==> config.mk <==
export PLATFORM = ihp-sg13g2
export DESIGN_NAME = masked_subbytes_seq
export DESIGN_NICKNAME = d
export VERILOG_FILES = /design/src/rtl/masked_subbytes_seq_pkg.sv /design/src/rtl/shared_byte_shreg.sv /design/src/rtl/masked_subbytes_seq.sv
export SDC_FILE = /design/constraint.sdc
export NUM_CORES = 1
export LEC_CHECK = 0
export BUFFER_PORTS_ARGS = -buffer_cell sg13g2_buf_2
export CAP_MARGIN = 20
export CORE_ASPECT_RATIO = 1.5
export CORE_MARGIN = 22
export CORE_UTILIZATION = 58
export CTS_CLUSTER_DIAMETER = 30
export DETAILED_ROUTE_END_ITERATION = 12
export PLACE_DENSITY_LB_ADDON = 0.1
export SLEW_MARGIN = 10
export SYNTH_ARGS = -nofsm -noshare
export SYNTH_HDL_FRONTEND = slang
export SYNTH_HIERARCHICAL = 1
export SYNTH_SLANG_ARGS = --single-unit
==> constraint.sdc <==
create_clock -name ClkxCI -period 1.56 [get_ports ClkxCI]
set_input_delay 0.078 -clock ClkxCI [delete_from_list [all_inputs] [get_ports ClkxCI]]
set_output_delay 0.078 -clock ClkxCI [all_outputs]
set_load 0.05 [all_outputs]
==> src/rtl/masked_subbytes_seq_pkg.sv <==
// Shared constants, FSM encoding and share/byte slicing helper for the
// byte-serial masked SubBytes sequencer.
package masked_subbytes_seq_pkg;

    localparam int NB_BYTES = 16;
    localparam int STATE_W  = 8 * NB_BYTES;

    typedef enum logic [1:0] {
        IDLE  = 2'd0,
        FEED  = 2'd1,
        DRAIN = 2'd2,
        HOLD  = 2'd3
    } seq_state_e;

    // Bit offset of byte byteIdx of share shareIdx in a packed shared state.
    function automatic int byte_offset(input int shareIdx, input int byteIdx);
        return STATE_W * shareIdx + 8 * byteIdx;
    endfunction

endpackage

==> src/rtl/shared_byte_shreg.sv <==
// SHARES-wide 16-byte shift register: each share shifts right by one byte
// independently, with a new byte per share entering at byte 15.
module shared_byte_shreg
    import masked_subbytes_seq_pkg::*;
#(
    parameter int SHARES = 2
) (
    input  logic                        clk_i,
    input  logic                        rst_ni,
    input  logic                        clear_i,
    input  logic                        load_i,
    input  logic                        shift_i,
    input  logic [STATE_W*SHARES-1:0]   data_i,
    input  logic [8*SHARES-1:0]         shiftIn_i,
    output logic [STATE_W*SHARES-1:0]   data_o
);

    logic [STATE_W*SHARES-1:0] data_q;
    logic [STATE_W*SHARES-1:0] data_d;

    always_comb begin
        data_d = data_q;
        if (clear_i) begin
            data_d = '0;
        end else if (load_i) begin
            data_d = data_i;
        end else if (shift_i) begin
            for (int s = 0; s < SHARES; s++) begin
                for (int b = 0; b < NB_BYTES - 1; b++) begin
                    data_d[byte_offset(s, b) +: 8] = data_q[byte_offset(s, b + 1) +: 8];
                end
                data_d[byte_offset(s, NB_BYTES - 1) +: 8] = shiftIn_i[8*s +: 8];
            end
        end
    end

    always_ff @(posedge clk_i) begin
        if (!rst_ni) begin
            data_q <= '0;
        end else begin
            data_q <= data_d;
        end
    end

    assign data_o = data_q;

endmodule

==> src/rtl/masked_subbytes_seq.sv <==
// Byte-serial SubBytes sequencer wrapped around a pipelined masked S-box.
// All data paths are share-wise; shares are never recombined here.
module masked_subbytes_seq
    import masked_subbytes_seq_pkg::*;
#(
    parameter int SHARES   = 2,
    parameter int SBOX_LAT = 5
) (
    input  logic                        ClkxCI,
    input  logic                        RstxBI,
    input  logic                        InValidxSI,
    output logic                        InReadyxSO,
    input  logic [STATE_W*SHARES-1:0]   _StatexDI,
    output logic [8*SHARES-1:0]         _SboxInxDO,
    output logic                        SboxEnxSO,
    input  logic [8*SHARES-1:0]         _SboxOutxDI,
    output logic [STATE_W*SHARES-1:0]   _StatexDO,
    output logic                        OutValidxSO,
    input  logic                        OutReadyxSI
);

    seq_state_e              state_q, state_d;
    logic [3:0]              feedCnt_q, feedCnt_d;
    logic [4:0]              collectCnt_q, collectCnt_d;
    logic [SBOX_LAT-1:0]     inflight_q, inflight_d;

    logic                    inLoad;
    logic                    inShift;
    logic                    resClear;
    logic                    capture;
    logic [STATE_W*SHARES-1:0] inState;
    logic [STATE_W*SHARES-1:0] resState;

    // Only bytes we issued ourselves are collected; stale S-box outputs after
    // an abort never see a set tail bit.
    assign capture = inflight_q[SBOX_LAT-1] && ((state_q == FEED) || (state_q == DRAIN));

    always_comb begin
        state_d      = state_q;
        feedCnt_d    = feedCnt_q;
        collectCnt_d = collectCnt_q;
        inLoad       = 1'b0;
        inShift      = 1'b0;
        resClear     = 1'b0;

        case (state_q)
            IDLE: begin
                if (InValidxSI) begin
                    inLoad       = 1'b1;
                    feedCnt_d    = 4'd0;
                    collectCnt_d = 5'd0;
                    state_d      = FEED;
                end
            end
            FEED: begin
                inShift   = 1'b1;
                feedCnt_d = feedCnt_q + 4'd1;
                if (feedCnt_q == 4'd15) begin
                    state_d = DRAIN;
                end
            end
            DRAIN: begin
                if (collectCnt_q == 5'(NB_BYTES)) begin
                    state_d = HOLD;
                end
            end
            HOLD: begin
                if (OutReadyxSI) begin
                    resClear = 1'b1;
                    state_d  = IDLE;
                end
            end
            default: state_d = IDLE;
        endcase

        if (capture) begin
            collectCnt_d = collectCnt_q + 5'd1;
        end
    end

    always_comb begin
        inflight_d    = inflight_q << 1;
        inflight_d[0] = (state_q == FEED);
    end

    always_ff @(posedge ClkxCI) begin
        if (!RstxBI) begin
            state_q      <= IDLE;
            feedCnt_q    <= '0;
            collectCnt_q <= '0;
            inflight_q   <= '0;
        end else begin
            state_q      <= state_d;
            feedCnt_q    <= feedCnt_d;
            collectCnt_q <= collectCnt_d;
            inflight_q   <= inflight_d;
        end
    end

    // Input shares drain out byte by byte; zeros fill behind them.
    shared_byte_shreg #(
        .SHARES (SHARES)
    ) u_in_shreg (
        .clk_i     (ClkxCI),
        .rst_ni    (RstxBI),
        .clear_i   (1'b0),
        .load_i    (inLoad),
        .shift_i   (inShift),
        .data_i    (_StatexDI),
        .shiftIn_i ('0),
        .data_o    (inState)
    );

    shared_byte_shreg #(
        .SHARES (SHARES)
    ) u_res_shreg (
        .clk_i     (ClkxCI),
        .rst_ni    (RstxBI),
        .clear_i   (resClear),
        .load_i    (1'b0),
        .shift_i   (capture),
        .data_i    ('0),
        .shiftIn_i (_SboxOutxDI),
        .data_o    (resState)
    );

    always_comb begin
        _SboxInxDO = '0;
        if (state_q == FEED) begin
            for (int s = 0; s < SHARES; s++) begin
                _SboxInxDO[8*s +: 8] = inState[byte_offset(s, 0) +: 8];
            end
        end
    end

    assign InReadyxSO  = (state_q == IDLE);
    assign SboxEnxSO   = (state_q == FEED);
    assign OutValidxSO = (state_q == HOLD);
    assign _StatexDO   = (state_q == HOLD) ? resState : '0;

endmodule

======== Yosys cells after proc, flatten, opt, wreduce, memory -nomap -nowiden ========
Index checks and enable logic that the tools add are counted.
word-level totals
  register bits ........................... 528
  bits of input ports ..................... 276
  word-level logic and storage cells ...... 48
  output and inout bits ................... 275
operators by class
  multiplexer cells ....................... 19
  bitwise operators ....................... 1
  eq/ne operators ......................... 9
  $add $sub $neg .......................... 2
  reduce and logical (&&, ||, !) cells .... 11
operators by type and width
  kind                                                  number
  two-way mux 256 bit                                   3
  two-way mux 16 bit                                    1
  two-way mux 5 bit                                     3
  two-way mux 2 bit                                     4
  case mux 2 bit (4 select lines)                       1
  case mux 4 bit (2 select lines)                       1
  nonzero test 2 bit                                    4
  != test 2 x 1 -> 1 bit (second input constant)        3
  adder 5 x 1 -> 5 bit (second input constant)          1
  equality test 5 bit (second input constant)           1
  two-way mux 1 bit                                     5
  adder 4 x 1 -> 4 bit (second input constant)          1
  equality test 2 bit (second input constant)           2
  equality test 4 bit (second input constant)           1
  two-way mux 4 bit                                     1
  AND reduction 2 bit                                   2
  AND reduction 4 bit                                   1
  equality test 2 x 1 -> 1 bit (second input constant)  1
  zero test 2 bit                                       1
  != test 2 bit (second input constant)                 1
  OR reduction 2 bit                                    1
  logical AND 1 bit                                     1
  logical OR 1 bit                                      1
  NOT 1 bit                                             1

======== Logic depth before layout (Yosys ltp) ========
Gate-level depths: netlist of the first run.
  depth in word-level cells ............... 5
  gate-level depth with buffers ........... 10
  depth with buffers taken out ............ 6

======== By module ========
The synthesis of the first run kept the hierarchy.
modules (own cells, without submodules)
  module               seq. area each (um2)  area an instance (um2)  cells an instance  instances
  shared_byte_shreg    12541.1               25962.2                 1397               2
  masked_subbytes_seq  783.8                 4479.7                  396                1

======== Least setup slack after synthesis of the first run ========
OpenSTA, ideal clock, no wires.
  kind .................................... register to register
  start ................................... reg state_q[0]
  end ..................................... reg u_in_shreg.data_q[111] (netlist: u_in_shreg/data_o[111])
  clock period less this slack ............ 1.496 ns
  cell stages (with the launch flop) ...... 10
  setup time .............................. 0.122 ns
  path buffers ............................ 4
  slack ................................... 0.064 ns
  data arrival time ....................... 1.373 ns
  required time ........................... 1.438 ns
  cell sequence ........................... dfrbpq_1 buf_8 nor2_1 nand2_1 inv_1 buf_8 buf_4 buf_4 o21ai_1 nor2_1
between the ends
  longest elaborated chain between the ends .. 3
  elaborated cells on any way between the ends .. 6
  classes of those cells .................. eq/ne: 1; mux: 3; reduce/logical: 2
ends and longest elaborated chain
  element                                                    line                       RTL
  start: declaration                                         masked_subbytes_seq.sv:22  seq_state_e state_q, state_d;
  start signal: assignment                                   masked_subbytes_seq.sv:93  state_q <= state_d;
  zero test 2 bit (*)                                        --
  via InReadyxSO                                             masked_subbytes_seq.sv:12  output logic InReadyxSO,
  two-way mux 1 bit (*)                                      masked_subbytes_seq.sv:46  case (state_q)
  via inLoad                                                 masked_subbytes_seq.sv:27  logic inLoad;
  two-way mux 256 bit or nonzero test 2 bit (tied branches)  --
  end signal: assignment                                     shared_byte_shreg.sv:41    data_q <= data_d;
  end: declaration                                           shared_byte_shreg.sv:18    logic [STATE_W*SHARES-1:0] data_q;
The timed path passes the listed nets; every way through them passes the cells marked *.
A chain may end at the register's enable or synchronous reset.

======== Worst setup path after layout of the first run ========
  start ................................... reg state_q[1]
  end ..................................... reg u_res_shreg.data_q[3] (netlist: u_res_shreg/data_o[3])
between the ends
  longest elaborated chain between the ends .. 3
  elaborated cells on any way between the ends .. 7
  classes of those cells .................. eq/ne: 3; mux: 1; reduce/logical: 3
ends and longest elaborated chain
  element                                                              line                       RTL
  equality test 2 x 1 -> 1 bit or equality test 2 bit (tied branches)  masked_subbytes_seq.sv:36  assign capture = inflight_q[SBOX_LAT-1] && ((state_q == FEED) || (state_q == DRAIN));
  logical OR 1 bit (*)                                                 masked_subbytes_seq.sv:36
  logical AND 1 bit (*)                                                masked_subbytes_seq.sv:36
  via capture                                                          masked_subbytes_seq.sv:30  logic capture;
  end signal: assignment                                               shared_byte_shreg.sv:41
  end: declaration                                                     shared_byte_shreg.sv:18
Marked as above.

==> impl_metrics.yaml, run 1 <==
setup_path:
  end_kind: "register"
  startpoint_type: "register"
  rrSetupSlack_ps: -9
  worstPathRequired_ps: 1810
  cp_max_fo: 8
  r2r-end: "u_res_shreg/data_o[3]$_SDFFE_PP0P_"
  critPathKind: "reg -> reg"
  reg2reg_from: "state_q[1]$_SDFFE_PN0P_"
  crit_end: "u_res_shreg/data_o[3]$_SDFFE_PP0P_"
  cp-startpoint: "state_q[1]$_SDFFE_PN0P_"
  max_stage_delay_ps: 190
  rr_worst_depth: 10
  crit_path_top_delay_cell: "dfrbpq_2"
  path_cells: "buf_2 > xor2_1 > nand2_2 > inv_2 > buf_8 > buf_8 > buf_4 > mux2_1 > o21ai_1 > nor2_1"
  crit_top_cell: "buf_8"
  crit_arrival_ps: 1820
routing:
  first_pass_iters: 5
  wl_metal3_um: 59900
  drt_iter0_drc: 2115
  drc: 0
  routed_wirelength_um: 149000
  ant_nets: 0
  route.metal4.wl_um: 10700
  wl_metal2_um: 78100
  avgRoutedWirePerCell_um: 28.6
  vias: 28300
  viasPerCell: 5.45
timing:
  slew_headroom: 0.723
  hold_slack_ps: 59.5
  period_share: 1.01
  final.setup.worst_slack_ps: -9.28
  setup_viol: 1
  drv_slew: 0
  tightest_slew_ps: 693
  skew_ps: 13.4
  fmax_mhz: 637
  post-route-min-period_ps: 1570
  drv_fanout: 1
  finalHoldViolations: 0
  rsz0062_at_grt: "yes"
global_route:
  grt_use_total: 0.144
  grt_pass1_wl_um: 212000
  grt_pass1_vias: 27400
  grt_max_degree: 513
  antenna_found_initial: 0
  overflow: 0
power:
  p_sw_w: 0.00876
  pwr-share-comb: 0.078
  power_density_nw_per_um2: 599
  total_power_w: 0.0482
  p_leak_nw: 1790
  p_int_w: 0.0394
  switching_share: 0.182
  worst_ir_drop_vdd_mv: 21.2
  pwr-share-clk: 0.513
  seqPwrFrac: 0.409
min_path:
  min_path_type: "in -> reg"
  min_path_cells: 4
placed_design:
  hpwl_um: 90900
  portBuffers: 550
  gp_congestion: 0.591
  place_inst: 4658
  post_dp_cell_area_sq_um: 65600
synthesis:
  ys_warn_count: 5
  syn_area_sq_um: 56400
  synth_top_area_share: 0.459
  synth_area_leaders: "dfrbpq_1 46%, mux2_1 17%, o21ai_1 8.3%"
  syn_inst: 3190
  yosysUniqueCellTypes: 29
  netlist.top_cell.by_area: "dfrbpq_1"
  yosysSeqAreaShare: 0.459
  synth-seq-cells: 528
  syn_area_per_cell_sq_um: 17.7
clock_network:
  cts_tree: "built"
  cts_buffers: 168
  clock_sinks: 528
  htree_levels: 5
  clk_path_buf_depth: 4
  clk_pin_slew_ps: 20
  cts_root_buf: "buf_16"
  clk_latency_ps: 390
status:
  violations: "max-fanout violations, negative setup slack"
  status: "finished with violations"
cells_and_area:
  stdcell_area_sq_um: 80500
  insertedDiodeCount: 0
  finalNonFillerCells: 5193
  finalNetCount: 5383
  layout-drive-gt1-share: 0.184
  syn2layout_area_growth_pct: 42.7
  fillers: 3231
flow_run:
  max_cap_viol_count: 0
floorplan:
  die-area_sq_um: 127000
  die_w_um: 299
  die_height_um: 426
  num_io_pins: 551
  taps: 0
  initial_core_util: 0.587
  core_area_sq_um: 96200
  rows: 100
critical path: cells and delay by family, from the launching register on:
family	cells	cell delay (ps)
AO/OA/AOI/OAI	1	170
XOR/XNOR	1	160
buffers and inverters	5	490
flip-flops	1	190
multiplexers	1	190
AND/OR/NAND/NOR	2	230
per-stage QoR:
step,util,TNS (ps),setup WS [ps]
floorplan,-,0,64.4
global placement,0.682,0,80.5
detailed placement,0.682,0,16.8
CTS,0.828,0,0.0927
global route,0.837,-903,-115
finish,0.837,-9.28,-9.28
state kept, by name, indices dropped and copies added (netlist names):
name                count
u_res_shreg/data_o    256
inflight_q              5
state_q                 2
collectCnt_q            5
u_in_shreg/data_o     256
feedCnt_q               4
cell usage in the layout, fill, tap and decap left out, types with 2 or more instances in the layout:
cell type      count
buf_2            534
tiehi            528
dfrbpq_1         526
o21ai_1          519
nand2b_1         516
nor2_1           515
mux2_1           513
and2_1           277
dlygate4sd3_1    274
tielo            274
buf_1            234
buf_16           183
buf_4            104
buf_8             89
inv_1             27
inv_2             22
inv_4             10
nand2_1            7
a21oi_1            5
and2_2             4
nand4_1            4
nand3_1            4
nor3_1             4
nand2_2            2
nor2_2             2
nor2b_1            2
xnor2_1            2
dfrbpq_2           2
how the worst min path moves through the flow:
stage	startpoint	to
after floorplan	InValidxSI	collectCnt_q[1]$_SDFFE_PN0P_
after global placement	inflight_q[0]$_SDFF_PN0_	inflight_q[1]$_SDFF_PN0_
after detailed placement	inflight_q[1]$_SDFF_PN0_	inflight_q[2]$_SDFF_PN0_
after CTS	_SboxOutxDI[9]	u_res_shreg/data_o[249]$_SDFFE_PP0P_
after global routing	_SboxOutxDI[9]	u_res_shreg/data_o[249]$_SDFFE_PP0P_
final	_SboxOutxDI[9]	u_res_shreg/data_o[249]$_SDFFE_PP0P_
cell usage after synthesis (all sizes together):
master and number:
inv 8, buf 264, nor3 4, xnor2 2
a221oi 1, nand2 9, xor2 1, nand2b 517
and2 281, tiehi 3, nor4 2, nor2 517
a21oi 5, nand3 4, nor2b 3, and4 1
tielo 1, and3 1, dfrbpq 528, o21ai 519
or2 1, a22oi 1, nand4 4, mux2 513
final cells by class:
| cell class | count | area, sq um | share of cell area |
|---|---|---|---|
| repair buffers | 1213 | 14100 | 0.175 |
| clock buffers | 205 | 8820 | 0.110 |
| clock inverters | 51 | 370 | 0.00460 |
| flip-flops and latches | 528 | 25900 | 0.322 |
| tie cells | 802 | 5820 | 0.0723 |
| multi-input cells | 2386 | 25400 | 0.316 |
| inverters | 8 | 45.4 | 0.000564 |
cells by family (layout without fill, tap and decap cells):
logic type | Yosys count | in the layout | share of synthesized area
AND/OR/NAND/NOR | 1344 | 1344 | 0.200
flip-flops | 528 | 528 | 0.459
AO/OA/AOI/OAI | 526 | 526 | 0.0847
multiplexers | 513 | 513 | 0.165
buffers and inverters | 272 | 1477 | 0.0906
other | 4 | 802 | 0.000515
XOR/XNOR | 3 | 3 | 0.000772
repair_timing:
action                     CTS  global route
setup endpoints to repair  210           339
hold buffers               274             0
setup buffers                3             2
pin swaps                    0             1
hold endpoints to repair   276             0
resized for setup           66           152
layer usage:
| metal | vias up | global-route usage | share of wire |
|---|---|---|---|
| Metal5 | - | 0 | 0.00085 |
| Metal4 | 16 | 0.0154 | 0.072 |
| Metal3 | 1175 | 0.211 | 0.40 |
| Metal2 | 13000 | 0.368 | 0.52 |
| Metal1 | 14200 | - | - |
power by group through the flow:
stage          Combinational, W  Clock, W  Sequential, W
3_3_place_gp            0.00293         0         0.0198
3_5_place_dp            0.00297         0         0.0198
4_1_cts                 0.00345    0.0245         0.0197
5_1_grt                 0.00405    0.0254         0.0197
2_1_floorplan           0.00261         0         0.0196
6_report                0.00376    0.0247         0.0197
No activity file was read; power rests on OpenSTA's default activity.
==> inputs of run 2 (changes only) <==
- CORE_UTILIZATION: 58 -> 40
- clock period: 1.56 -> 1.5 ns (I/O delays scaled with it)
==> run 2 against run 1 <==
The flow finishes with violations (max-fanout violations); first-iteration DRC count decreased by 39%; via count decreased by 10%; register-to-register slack improved by 80 ps; non-clock buffer count increased by 20; flip-flop and latch count unchanged; worst setup slack improved by 71 ps; design area increased by 6.5%; die area increased by 39%; global-route usage decreased by 4.9 points; clock skew increased by 1.4 ps; hold slack improved by 200 ps.
==> impl_metrics.yaml, run 2 (same netlist as run 1, synthesis figures left out) <==
clock_network:
  clk_path_buf_depth: 4
  htree_levels: 5
  cts_buffers: 186
  cts_root_buf: "buf_16"
  clk_latency_ps: 410
  clock_sinks: 528
  cts_tree: "built"
  clk_pin_slew_ps: 20
cells_and_area:
  layout-drive-gt1-share: 0.206
  fillers: 6924
  multi_input_area_sq_um: 25500
  finalNetCount: 5421
  insertedDiodeCount: 0
  final_cell_mix: "528 x tiehi, 526 x dfrbpq_1, 519 x o21ai_1"
  layout_commonest_cell: "tiehi"
  syn2layout_area_growth_pct: 51.9
  stdcell_area_sq_um: 85700
  finalNonFillerCells: 5246
  seq_area_sq_um: 25900
routing:
  first_pass_iters: 5
  vias: 25500
  viasPerCell: 4.86
  drt_iter0_drc: 1300
  ant_nets: 0
  routed_wirelength_um: 131000
  drc: 0
  avgRoutedWirePerCell_um: 25.1
timing:
  drv_slew: 0
  fmax_mhz: 695
  tightest_slew_ps: 607
  slew_headroom: 0.758
  period_share: 0.959
  post-route-min-period_ps: 1440
  setup_viol: 0
  skew_ps: 14.8
  finalHoldViolations: 0
  drv_fanout: 1
  rsz0062_at_grt: "yes"
setup_path:
  worstPathRequired_ps: 1420
  r2r-end: "collectCnt_q[4]$_SDFFE_PN0P_"
  startpoint_type: "register"
  critPathKind: "reg -> out"
  cp-startpoint: "state_q[0]$_SDFFE_PN0P_"
  end_kind: "output pin"
  crit_arrival_ps: 1360
  rr_worst_depth: 13
  reg2reg_from: "state_q[0]$_SDFFE_PN0P_"
  crit_end: "_StatexDO[205]"
  cp_max_fo: 8
  rrSetupSlack_ps: 70
flow_run:
  max_cap_viol_count: 0
floorplan:
  die-area_sq_um: 177000
  core_area_sq_um: 140000
  num_io_pins: 551
  die_w_um: 351
  initial_core_util: 0.403
  die_height_um: 504
  rows: 121
  taps: 0
status:
  violations: "max-fanout violations"
  status: "finished with violations"
placed_design:
  portBuffers: 550
  hpwl_um: 95700
  place_inst: 4668
  post_dp_cell_area_sq_um: 65900
  gp_congestion: 0.570
min_path:
  min_path_type: "reg -> reg"
power:
  total_power_w: 0.0515
  power_density_nw_per_um2: 601
  worst_ir_drop_vdd_mv: 19.6
  p_leak_nw: 4280
global_route:
  grt_pass1_vias: 26400
  overflow: 0
  grt_use_total: 0.0949
  grt_pass1_wl_um: 194000
  grt_max_degree: 513
  antenna_found_initial: 0
[run 2: cell count changes in the layout (fill, tap and decap cells not counted), sizes merged]
cell,delta
inv,+19
dlygate4sd3,+2
buf,+32
[run 2: layout make-up]
class | instances | area share
Clock inverter | 70 | 0.00534
Multi-Input combinational cell | 2386 | 0.298
Timing Repair Buffer | 1233 | 0.215
Clock buffer | 219 | 0.111
Sequential cell | 528 | 0.302
Tie cell | 802 | 0.0679
Inverter | 8 | 0.000593
[run 2: timing repair]
item	4_1_cts	5_1_grt
setup endpoints to repair	322	427
pin swaps	3	3
hold buffers	276	0
setup buffers	4	9
endpoints found under the hold margin	288	0
resized for setup	618	124
[run 2: where the power goes]
| part | switching [W] | total [W] | internal [W] |
|---|---|---|---|
| clock network | 0.00689 | 0.0273 | 0.0204 |
| registers | 0.000430 | 0.0205 | 0.0200 |
| logic | 0.00167 | 0.00378 | 0.00211 |
| total | 0.00898 | 0.0515 | 0.0425 |
[run 2: layer usage]
layer	vias to the layer above	GRT usage	routed length, um
Metal1	14300	-	-
Metal2	11000	0.235	72000
Metal3	248	0.152	57600
Metal4	2	0.000935	1800
Metal5	-	0	16
[run 2: critical path, stage by stage, from the launching register on]
cell and delay [ps]:
dfrbpq_2 190, buf_8 70, and2_2 110, buf_8 90, buf_16 80, buf_16 70, buf_16 70, buf_1 70
and2_1 120, buf_8 100
[run 2: worst min-delay path by stage]
stage	slack, ps	to	cells past startpoint	from
2_1_floorplan	230	collectCnt_q[1]$_SDFFE_PN0P_	2	InValidxSI
3_3_place_gp	250	inflight_q[2]$_SDFF_PN0_	1	inflight_q[1]$_SDFF_PN0_
3_5_place_dp	250	inflight_q[2]$_SDFF_PN0_	1	inflight_q[1]$_SDFF_PN0_
4_1_cts	190	u_in_shreg/data_o[77]$_SDFFE_PP0P_	5	_StatexDI[77]
5_1_grt	190	u_in_shreg/data_o[177]$_SDFFE_PP0P_	5	_StatexDI[177]
6_report	260	inflight_q[2]$_SDFF_PN0_	1	inflight_q[1]$_SDFF_PN0_
[run 2: through the flow]
step | setup TNS [ps] | hold slack [ps] | util | setup WS, ps
2_1_floorplan | 0 | 233 | - | 4.38
5_1_grt | -11070 | 194 | 0.612 | -92.5
6_report | 0 | 257 | 0.612 | 61.7
4_1_cts | -2950 | 185 | 0.606 | -49.9
3_3_place_gp | 0 | 253 | 0.471 | 57.2
3_5_place_dp | -7000 | 254 | 0.471 | -192
==> inputs of run 3 (changes only) <==
- clock period: 1.5 -> 1.6 ns (I/O delays scaled with it)
==> run 3 against run 2 <==
The flow still finishes with violations (max-fanout violations); critical path depth increased by 2; core utilization decreased by 3.0 points; sequential share of layout area increased by 1.6 points; combinational power decreased by 7.9%; first-iteration DRC count decreased by 20%; worst setup slack improved by 57 ps; cell count decreased by 0.42%; design area decreased by 4.9%; non-clock buffer count decreased by 37; clock power decreased by 3%; largest cell class unchanged; highest routed layer is now Metal4.
==> impl_metrics.yaml, run 3 (same netlist as run 1, synthesis figures left out) <==
status:
  status: "finished with violations"
  violations: "max-fanout violations"
routing:
  first_pass_iters: 5
  drt_iter0_drc: 1041
  vias: 25300
  avgRoutedWirePerCell_um: 25.0
  ant_nets: 0
  routed_wirelength_um: 130000
  viasPerCell: 4.85
  drc: 0
setup_path:
  end_kind: "register"
  worstPathRequired_ps: 1880
  startpoint_type: "register"
  reg2reg_from: "state_q[1]$_SDFFE_PN0P_"
  r2r-end: "u_in_shreg/data_o[18]$_SDFFE_PP0P_"
  critPathKind: "reg -> reg"
  rr_worst_depth: 11
  cp-startpoint: "state_q[1]$_SDFFE_PN0P_"
  crit_arrival_ps: 1760
  cp_max_fo: 8
  rrSetupSlack_ps: 120
  crit_end: "u_in_shreg/data_o[18]$_SDFFE_PP0P_"
power:
  p_leak_nw: 4350
  power_density_nw_per_um2: 603
  worst_ir_drop_vdd_mv: 14.9
floorplan:
  rows: 121
  die_w_um: 351
  core_area_sq_um: 140000
  die-area_sq_um: 177000
  initial_core_util: 0.403
  taps: 0
  num_io_pins: 551
  die_height_um: 504
global_route:
  grt_max_degree: 513
  grt_pass1_wl_um: 194000
  grt_use_total: 0.0946
  overflow: 0
  antenna_found_initial: 0
  grt_pass1_vias: 26400
clock_network:
  htree_levels: 5
  cts_tree: "built"
  clock_sinks: 528
  cts_root_buf: "buf_16"
  clk_path_buf_depth: 4
  cts_buffers: 192
  clk_pin_slew_ps: 20
  clk_latency_ps: 400
placed_design:
  hpwl_um: 95700
  post_dp_cell_area_sq_um: 65400
  dp_slack_ps: 4.75
  portBuffers: 550
  gp_congestion: 0.565
timing:
  setup_viol: 0
  final.setup.worst_slack_ps: 119
  post-route-min-period_ps: 1480
  slew_headroom: 0.659
  period_share: 0.926
  fmax_mhz: 675
  tightest_slew_ps: 854
  rsz0062_at_grt: "yes"
  finalHoldViolations: 0
  drv_fanout: 1
  drv_slew: 0
  skew_ps: 6.83
min_path:
  min_path_type: "reg -> reg"
  min_path_cells: 1
flow_run:
  max_cap_viol_count: 0
cells_and_area:
  final_cell_mix: "561 x buf_2, 528 x tiehi, 526 x dfrbpq_1"
  layout_commonest_cell: "buf_2"
  syn2layout_area_growth_pct: 44.4
  finalNetCount: 5390
  layout-drive-gt1-share: 0.184
  insertedDiodeCount: 0
  stdcell_area_sq_um: 81500
-- run 3: cell types whose count changed in the layout (fill, tap and decap cells not counted), sizes merged --
cell,delta
buf,-28
dlygate4sd3,-1
inv,+7
-- run 3: metal layers --
layer | routed length (um) | share of wire | track usage | vias up
Metal1 | - | - | - | 14200
Metal2 | 71800 | 0.55 | 0.235 | 10900
Metal3 | 57100 | 0.44 | 0.151 | 226
Metal4 | 1470 | 0.011 | 0.000407 | 0
Metal5 | 0 | 0 | 0 | -
-- run 3: layout make-up --
type                       instances  area (sq um)
tie                              802          5820
timing repair buffer            1196         14000
clock inverter                    77           484
inverter                           8          43.5
clock buffer                     227          9860
sequential                       528         25900
multi-input combinational       2386         25400
fill                            7369         58600
-- run 3: critical path, stage by stage (launching register included) --
cell      delay, ps
dfrbpq_2        190
buf_8            90
nor2_1           70
nand2_1          90
inv_1           100
buf_8           130
buf_4           120
buf_2           130
buf_1           180
nand2b_1        120
o21ai_1          70
nor2_1           50
-- run 3: worst min-delay path by stage --
stage / from / to / slack, ps
after floorplan: InValidxSI / collectCnt_q[1]$_SDFFE_PN0P_ / 240
after global placement: inflight_q[0]$_SDFF_PN0_ / inflight_q[1]$_SDFF_PN0_ / 250
after detailed placement: inflight_q[2]$_SDFF_PN0_ / inflight_q[3]$_SDFF_PN0_ / 260
after CTS: _StatexDI[78] / u_in_shreg/data_o[78]$_SDFFE_PP0P_ / 200
after global routing: _StatexDI[128] / u_in_shreg/data_o[128]$_SDFFE_PP0P_ / 210
final: inflight_q[2]$_SDFF_PN0_ / inflight_q[3]$_SDFF_PN0_ / 260
-- run 3: repair_timing --
action | in CTS | in global routing
hold buffers | 275 | 0
endpoints found under the setup margin | 189 | 173
setup buffers | 2 | 6
pin swaps | 1 | 1
gates resized for setup | 100 | 95
endpoints found under the hold margin | 280 | 0
-- run 3: per-stage QoR --
stage / setup TNS [ps] / util / cells / hold slack (ps) / power, W
final: 0 / 0.582 / 5224 / 261 / 0.0491
after global routing: -81.0 / 0.582 / 5224 / 210 / 0.0505
after CTS: 0 / 0.576 / 5218 / 202 / 0.0492
after detailed placement: 0 / 0.467 / 4637 / 257 / 0.0222
after global placement: 0 / 0.467 / 4635 / 253 / 0.0222
after floorplan: 0 / - / 3988 / 238 / 0.0216
-- run 3: where the power goes --
group | total (W) | switching, W | internal [W]
Sequential | 0.0192 | 0.000416 | 0.0188
Combinational | 0.00348 | 0.00156 | 0.00192
Clock | 0.0264 | 0.00659 | 0.0198
